`src/rtl/csr_feed_ctrl.sv`:
```
// Streams one IMAGE_SIZE x IMAGE_SIZE frame from pixel memory into a CSR encoder and
// collects its non-zero count. Optional WAIT watchdog: define CSR_FEED_TIMEOUT_EN.
module csr_feed_ctrl #(
  parameter int WORD_LENGTH = 8,
  parameter int IMAGE_SIZE  = 28,
  parameter int ADDR_WIDTH  = 10,
  parameter int COUNT_WIDTH = 16,
  parameter int TIMEOUT     = 64
) (
  input  logic                   clk,
  input  logic                   rst_n,
  input  logic                   start,
  input  logic                   abort,
  output logic                   mem_rd_en,
  output logic [ADDR_WIDTH-1:0]  mem_addr,
  input  logic [WORD_LENGTH-1:0] mem_rd_data,
  output logic                   csr_rst,
  output logic                   csr_in_valid,
  output logic [WORD_LENGTH-1:0] csr_data_in,
  input  logic                   csr_out_valid,
  input  logic [COUNT_WIDTH-1:0] csr_valid_num,
  output logic                   busy,
  output logic                   done,
  output logic [COUNT_WIDTH-1:0] nnz_out,
  output logic                   error,
  output logic [2:0]             state_dbg
);

  localparam int PIXELS = IMAGE_SIZE * IMAGE_SIZE;
  localparam logic [ADDR_WIDTH-1:0] LAST_ADDR = ADDR_WIDTH'(PIXELS - 1);
  // An illegal configuration (address space too small, zero timeout) never leaves IDLE.
  localparam bit CFG_OK = (PIXELS <= (2 ** ADDR_WIDTH)) && (TIMEOUT > 0);

  typedef enum logic [2:0] {
    S_IDLE   = 3'd0,
    S_CLR    = 3'd1,
    S_STREAM = 3'd2,
    S_WAIT   = 3'd3,
    S_DONE   = 3'd4
  } state_t;

  state_t                  state, state_nxt;
  logic [ADDR_WIDTH-1:0]   addr_cnt;
  logic                    abort_rst_q;
  logic                    abort_go;
  logic                    last_addr;
  logic                    wd_expired;

  assign abort_go  = abort && (state == S_CLR || state == S_STREAM || state == S_WAIT);
  assign last_addr = (addr_cnt == LAST_ADDR);
  assign state_dbg = state;
  assign mem_addr  = addr_cnt;
  // Data is forced to zero whenever no pixel is being presented.
  assign csr_data_in = csr_in_valid ? mem_rd_data : '0;

  // State register
  always_ff @(posedge clk or negedge rst_n) begin
    if (!rst_n) state <= S_IDLE;
    else        state <= state_nxt;
  end

  // Next-state logic; abort has priority over every forward transition.
  always_comb begin
    state_nxt = state;
    case (state)
      S_IDLE:   if (start && !abort && CFG_OK) state_nxt = S_CLR;
      S_CLR:    state_nxt = abort ? S_IDLE : S_STREAM;
      S_STREAM: begin
        if (abort)          state_nxt = S_IDLE;
        else if (last_addr) state_nxt = S_WAIT;
      end
      S_WAIT: begin
        if (abort)                            state_nxt = S_IDLE;
        else if (csr_out_valid || wd_expired) state_nxt = S_DONE;
      end
      S_DONE:   state_nxt = S_IDLE;
      default:  state_nxt = S_IDLE;
    endcase
  end

  // Output decode
  always_comb begin
    mem_rd_en = (state == S_STREAM);
    busy      = (state != S_IDLE);
    done      = (state == S_DONE);
    csr_rst   = (state == S_CLR) || abort_rst_q;
  end

  // Datapath: address counter, read-to-present pipeline, abort clear pulse, result latch
  always_ff @(posedge clk or negedge rst_n) begin
    if (!rst_n) begin
      addr_cnt     <= '0;
      abort_rst_q  <= 1'b0;
      csr_in_valid <= 1'b0;
      nnz_out      <= '0;
    end else begin
      abort_rst_q  <= abort_go;
      csr_in_valid <= mem_rd_en && !abort;
      if (state == S_CLR || abort_go)
        addr_cnt <= '0;
      else if (state == S_STREAM)
        addr_cnt <= last_addr ? '0 : addr_cnt + ADDR_WIDTH'(1);
      if (state == S_WAIT && !abort) begin
        if (csr_out_valid)   nnz_out <= csr_valid_num;
        else if (wd_expired) nnz_out <= '0;
      end
    end
  end

`ifdef CSR_FEED_TIMEOUT_EN
  localparam int WD_W = $clog2(TIMEOUT + 1);
  logic [WD_W-1:0] wd_cnt;
  logic            error_q;

  // Fires on the last allowed WAIT cycle so DONE follows exactly TIMEOUT WAIT cycles.
  assign wd_expired = (state == S_WAIT) && !csr_out_valid && (wd_cnt == WD_W'(TIMEOUT - 1));
  assign error      = error_q;

  always_ff @(posedge clk or negedge rst_n) begin
    if (!rst_n) begin
      wd_cnt  <= '0;
      error_q <= 1'b0;
    end else if (state == S_CLR) begin
      wd_cnt  <= '0;
      error_q <= 1'b0;
    end else if (state == S_WAIT) begin
      wd_cnt <= wd_cnt + WD_W'(1);
      if (wd_expired && !abort) error_q <= 1'b1;
    end
  end
`else
  assign wd_expired = 1'b0;
  assign error      = 1'b0;
`endif

endmodule

```
`config.mk`:
```
export PLATFORM = ihp-sg13g2
export DESIGN_NAME = csr_feed_ctrl
export DESIGN_NICKNAME = d
export VERILOG_FILES = /design/src/rtl/csr_feed_ctrl.sv
export SDC_FILE = /design/constraint.sdc
export NUM_CORES = 1
export LEC_CHECK = 0
export ABC_CLOCK_PERIOD_IN_PS = 1100
export BUFFER_PORTS_ARGS = -buffer_cell sg13g2_buf_2
export CAP_MARGIN = 30
export CORE_ASPECT_RATIO = 1.25
export CORE_MARGIN = 20
export CORE_UTILIZATION = 25
export CTS_BUF_LIST = sg13g2_buf_8
export DETAILED_ROUTE_END_ITERATION = 6
export PLACE_DENSITY = 0.6
export SLEW_MARGIN = 0
export SYNTH_ARGS = -nofsm -noshare
export SYNTH_HDL_FRONTEND = slang
export SYNTH_SLANG_ARGS = --single-unit
```
`constraint.sdc`:
```
create_clock -name clk -period 1.1 [get_ports clk]
set_input_delay 0.22 -clock clk [delete_from_list [all_inputs] [get_ports clk]]
set_output_delay 0.22 -clock clk [all_outputs]
set_load 0.01 [all_outputs]
```
==> results of run 1 <==
==> metrics by stage <==
stage	setup WS (ns)	area (µm²)	util
2_1_floorplan	0.00772	2630	-
3_3_place_gp	0.0724	3370	0.338
3_5_place_dp	0.00993	3370	0.338
4_1_cts	0.0328	3590	0.359
5_1_grt	0.00423	3630	0.363
6_report	0.0640	3630	0.363
==> logic make-up (layout without fill, tap and decap cells) <==
kind of cell | Yosys count | after routing | synth area share
AO/OA/AOI/OAI | 11 | 11 | 0.0386
multiplexers | 18 | 18 | 0.124
buffers and inverters | 10 | 110 | 0.0372
XOR/XNOR | 5 | 5 | 0.0276
flip-flops | 31 | 31 | 0.577
other | 1 | 1 | 0.00276
AND/OR/NAND/NOR | 53 | 53 | 0.193
==> final cells by class <==
| class | instances | area, µm² | area share |
|---|---|---|---|
| clock buffers | 9 | 212 | 0.0585 |
| tie cells | 1 | 7.26 | 0.00200 |
| flip-flops and latches | 31 | 1520 | 0.419 |
| clock inverters | 1 | 5.44 | 0.00150 |
| repair buffers | 95 | 836 | 0.231 |
| multi-input cells | 87 | 1020 | 0.280 |
| inverters | 5 | 29.0 | 0.00800 |
==> critical path, stage by stage (launching register included) <==
cell,delay [ns]
dfrbpq_1,0.25
nand3_1,0.16
nor3_2,0.14
buf_2,0.12
buf_1,0.09
mux2_1,0.16
==> sequential cells by signal, summed over array words and instances (netlist names) <==
name / cells
abort_rst_q: 1
csr_in_valid: 1
mem_addr: 10
nnz_out: 16
state_dbg: 3
==> power by group through the flow <==
stage                     sequential (mW)  clock [mW]  combinational, mW
final                                1.83       0.920              0.443
after global routing                 1.84       0.984              0.488
after CTS                            1.83       0.937              0.450
after detailed placement             1.84           0              0.451
after global placement               1.84           0              0.448
after floorplan                      1.87           0              0.156
==> routing by layer <==
layer / global-route usage / up-vias
Metal5: 0 / -
Metal4: 0 / 0
Metal3: 0.0737 / 11
Metal2: 0.0944 / 502
Metal1: - / 672
==> path summary, 6_finish.rpt <==
check                                   from           end  slack (ns)  cells past startpoint
worst max-delay path            state_dbg[1]    nnz_out[9]        0.06                      5
worst min-delay path                   abort  state_dbg[0]        0.22                      2
worst max register to register  state_dbg[1]    nnz_out[9]        0.06                      5
worst min register to register   nnz_out[13]   nnz_out[13]        0.31                      1
max in group asynchronous              rst_n   nnz_out[14]        0.56                      2
min in group asynchronous              rst_n    nnz_out[5]        0.42                      2
==> cells in the final DEF, fill, tap and decap left out, drive strengths merged, types with 2 or more instances in the layout <==
cell / Yosys / routed
buf: 5 / 104
dfrbpq: 31 / 31
mux2: 18 / 18
and2: 11 / 11
nor2: 9 / 9
inv: 5 / 6
nor3: 6 / 6
a21oi: 5 / 5
nand4: 5 / 5
o21ai: 5 / 5
xor2: 5 / 5
nand2: 5 / 5
nand3: 4 / 4
and4: 3 / 3
or2: 2 / 2
nand3b: 2 / 2
or3: 2 / 2
==> repair_timing <==
item	4_1_cts	5_1_grt
gates resized for setup	0	4
setup buffers	0	3
setup endpoints to repair	0	8
hold endpoints to repair	0	0
==> results.yml, run 1 <==
setup_path:
  arrival_ns: 1.09
  crit_type: "reg -> reg"
  crit_required_ns: 1.15
  end_kind: "flip-flop"
  path_max_fanout: 8
  start_kind: "flip-flop"
sta:
  drv_fanout: 0
  final_max_slew_viol_count: 0
  min_period_ns: 1.04
  worst_pin_slew_ns: 0.230
  hold_ws_ns: 0.223
  fmax_mhz: 965
  slew_headroom: 0.908
  worst_clock_skew_ns: 0.00444
  tns_ns: 0
  hold_viol_final: 0
  rsz0062_at_grt: "false"
  finalSetupViolations: 0
  post-route-period-util: 0.942
global_routing:
  grt_overflow: 0
  antenna_found_initial: 0
  grt_pass1_vias: 1311
  grt_start_max_net_pins: 9
  grt_first_pass_wirelength_mm: 8.88
  gr-usage-all-layers: 0.0415
floorplan:
  std_cell_rows: 29
  die_area_um2: 20400
  die_w_um: 132
  ios: 72
  initial_core_util: 0.263
  core_area_um2: 10000
  die_h_um: 155
  tapCellCount: 0
pwr:
  p_int_mw: 2.61
  p_sw_frac: 0.182
  combinationalPowerShare: 0.139
  clockPowerShare: 0.288
  ir_drop_mv: 6.37
  p_sw_uw: 582
  powerDensity_nw_per_um2: 880
  total_power_mw: 3.19
  p_seq_frac: 0.573
  leakage_nw: 421
final_layout:
  n_antenna_cell: 0
  finalNonFillerCells: 229
  syn2layout_area_growth_pct: 37.8
  nFillCells: 640
  drive_gt1_frac: 0.380
  fin_nets: 259
synth:
  ys_warn_count: 1
  ys_types: 26
  synth_cells: 129
  synth_area_leaders: "dfrbpq_1 (58%), mux2_1 (12%), and2_1 (3.8%), xor2_1 (2.8%), nor2_1 (2.5%)"
  ys.flop_type: "dfrbpq_1"
  syn_area_per_cell_um2: 20.4
  syn_area_um2: 2630
  ys_seq_elements: 31
  synth_top_cell_by_area: "dfrbpq_1"
  synth_fp_nets: 158
  synth_common_cells: "dfrbpq_1 (31), mux2_1 (18), and2_1 (11)"
  synth_top_area_frac: 0.577
  post-synth-top-count-cell: "dfrbpq_1"
  synth-seq-area-share: 0.577
route:
  wl_metal4_um: 38
  vias: 1185
  ant_nets: 0
  metal3_length_mm: 3.06
  drc: 0
  first_pass_iters: 4
  drtIter0Drc: 40
  highest_layer: "Metal4"
  viasPerCell: 5.17
  wl_mm: 6.05
  post_drt_wl_per_cell_um: 26.4
  wl_metal2_mm: 2.96
clock_network:
  cts_root_buffer: "buf_8"
  cts.sinks: 31
  cts_hold_buf: 0
  htreeDepth: 3
  clkTransAtPathRegs_ns: 0.03
  cts_made_buffers: 9
  cts_buffer_depth: 2
  cts_tree: "built"
  clk_latency_ns: 0.17
run:
  maxCapViolations: 0
run_status:
  status: "finished, final reports clean"
placed_design:
  port-buffer-count: 70
  post-dp-hpwl_mm: 4.97
  placed_cells: 216
  gp_congestion: 0.559
min_path:
  hold_path_class: "in -> reg"
Power figures use the tool's default switching activity.
==> inputs of run 2 (changes only) <==
BUFFER_PORTS_ARGS = -buffer_cell sg13g2_buf_4   (was -buffer_cell sg13g2_buf_2)
==> results.yml, run 2 (same netlist as run 1, synthesis figures left out) <==
sta:
  post-route-period-util: 0.925
  finalSetupViolations: 0
  drv_fanout: 0
  tns_ns: 0
  min_period_ns: 1.02
  fin_ws_ns: 0.0824
  worst_clock_skew_ns: 0.00139
  fmax_mhz: 983
  slew_headroom: 0.910
  final_max_slew_viol_count: 0
  rsz0062_at_grt: "false"
  hold_viol_final: 0
  hold_ws_ns: 0.242
  worst_pin_slew_ns: 0.225
placed_design:
  place_area_um2: 3750
  gp_congestion: 0.553
  pre_cts_ws_ns: 0.0650
  port-buffer-count: 70
  placed_cells: 217
  post-dp-hpwl_mm: 5.21
floorplan:
  std_cell_rows: 29
  ios: 72
  die_h_um: 155
  core_area_um2: 10000
  tapCellCount: 0
  initial_core_util: 0.263
  die_area_um2: 20400
  die_w_um: 132
final_layout:
  syn2layout_area_growth_pct: 51.1
  finalNonFillerCells: 227
  fin_area_um2: 3980
  nFillCells: 633
  n_antenna_cell: 0
  fin_nets: 257
  drive_gt1_frac: 0.374
  top_register: "nnz_out"
  mostFrequentLayoutCells: "buf_4 (71), dfrbpq_1 (29), buf_1 (21), mux2_1 (18), and2_1 (11)"
  postLayoutCoreUtil: 0.398
  largest_reg_flops: 16
  final_common_cell: "buf_4"
global_routing:
  grt_overflow: 0
  antenna_found_initial: 0
  gr-usage-all-layers: 0.0440
  grt_first_pass_wirelength_mm: 9.27
  grt_start_max_net_pins: 9
  grt_pass1_vias: 1304
clock_network:
  cts_made_buffers: 9
  htreeDepth: 3
  cts.sinks: 31
  clkTransAtPathRegs_ns: 0.02
  cts_buffer_depth: 2
  clk_latency_ns: 0.17
  cts_hold_buf: 0
  cts_root_buffer: "buf_8"
  post-cts-setup-buffers: 0
  cts_tree: "built"
route:
  post_drt_wl_per_cell_um: 27.4
  drc: 0
  viasPerCell: 5.36
  vias: 1216
  drtIter0Drc: 49
  ant_nets: 0
  first_pass_iters: 4
  wl_mm: 6.21
min_path:
  hold_path_class: "in -> reg"
setup_path:
  start_kind: "flip-flop"
  end_kind: "output port"
  arrival_ns: 0.80
  slowest_stage: "dfrbpq_1"
  path_max_fanout: 5
  crit_type: "reg -> out"
  critPathMaxStageDelay_ns: 0.21
  crit_required_ns: 0.88
  path_cells: "nor2_1 -> nand2_1 -> inv_1 -> buf_4"
pwr:
  powerDensity_nw_per_um2: 829
  total_power_mw: 3.30
  ir_drop_mv: 5.07
  leakage_nw: 406
run_status:
  status: "finished, final reports clean"
run:
  maxCapViolations: 0
run 2: changes by cell type in the layout (fill, tap and decap cells not counted), sizes merged:
cell,delta
buf,-2
run 2: what timing repair did:
action                                  in CTS  in global routing
resized for setup                            1                  3
endpoints found under the setup margin       1                  3
pin swaps                                    0                  1
run 2: per-layer routing:
layer	global-route usage	vias to the layer above	routed length, µm
Metal5	0	-	0
Metal2	0.105	527	3120
Metal1	-	676	-
Metal4	0	0	58
Metal3	0.0748	13	3030
run 2: area by class of cell:
class / instances / area, µm² / share of cell area
flip-flops and latches: 31 / 1520 / 0.383
repair buffers: 93 / 1190 / 0.300
multi-input cells: 87 / 1010 / 0.254
clock buffers: 9 / 212 / 0.0534
inverters: 5 / 29.0 / 0.00730
tie cells: 1 / 7.26 / 0.00182
clock inverters: 1 / 5.44 / 0.00137
run 2: worst paths after layout:
| path | startpoint | end | slack [ns] | cells after the start |
|---|---|---|---|---|
| worst max-delay path | state_dbg[2] | mem_rd_en | 0.08 | 4 |
| worst min-delay path | csr_valid_num[13] | nnz_out[13] | 0.24 | 2 |
| worst max register to register | mem_addr[3] | mem_addr[4] | 0.08 | 4 |
| worst min register to register | nnz_out[11] | nnz_out[11] | 0.32 | 1 |
| max in group asynchronous | rst_n | state_dbg[2] | 0.55 | 2 |
| min in group asynchronous | rst_n | nnz_out[15] | 0.26 | 1 |
run 2: critical path: cells and delay by family, from the launching register on:
kind / cells / cell delay (ns)
AND/OR/NAND/NOR: 2 / 0.24
flip-flops: 1 / 0.21
buffers and inverters: 2 / 0.17
run 2: where the power goes:
| part | total (mW) | internal [mW] | switching (mW) |
|---|---|---|---|
| logic | 0.553 | 0.345 | 0.208 |
| registers | 1.83 | 1.77 | 0.0660 |
| clock network | 0.907 | 0.600 | 0.307 |
| total | 3.30 | 2.71 | 0.581 |
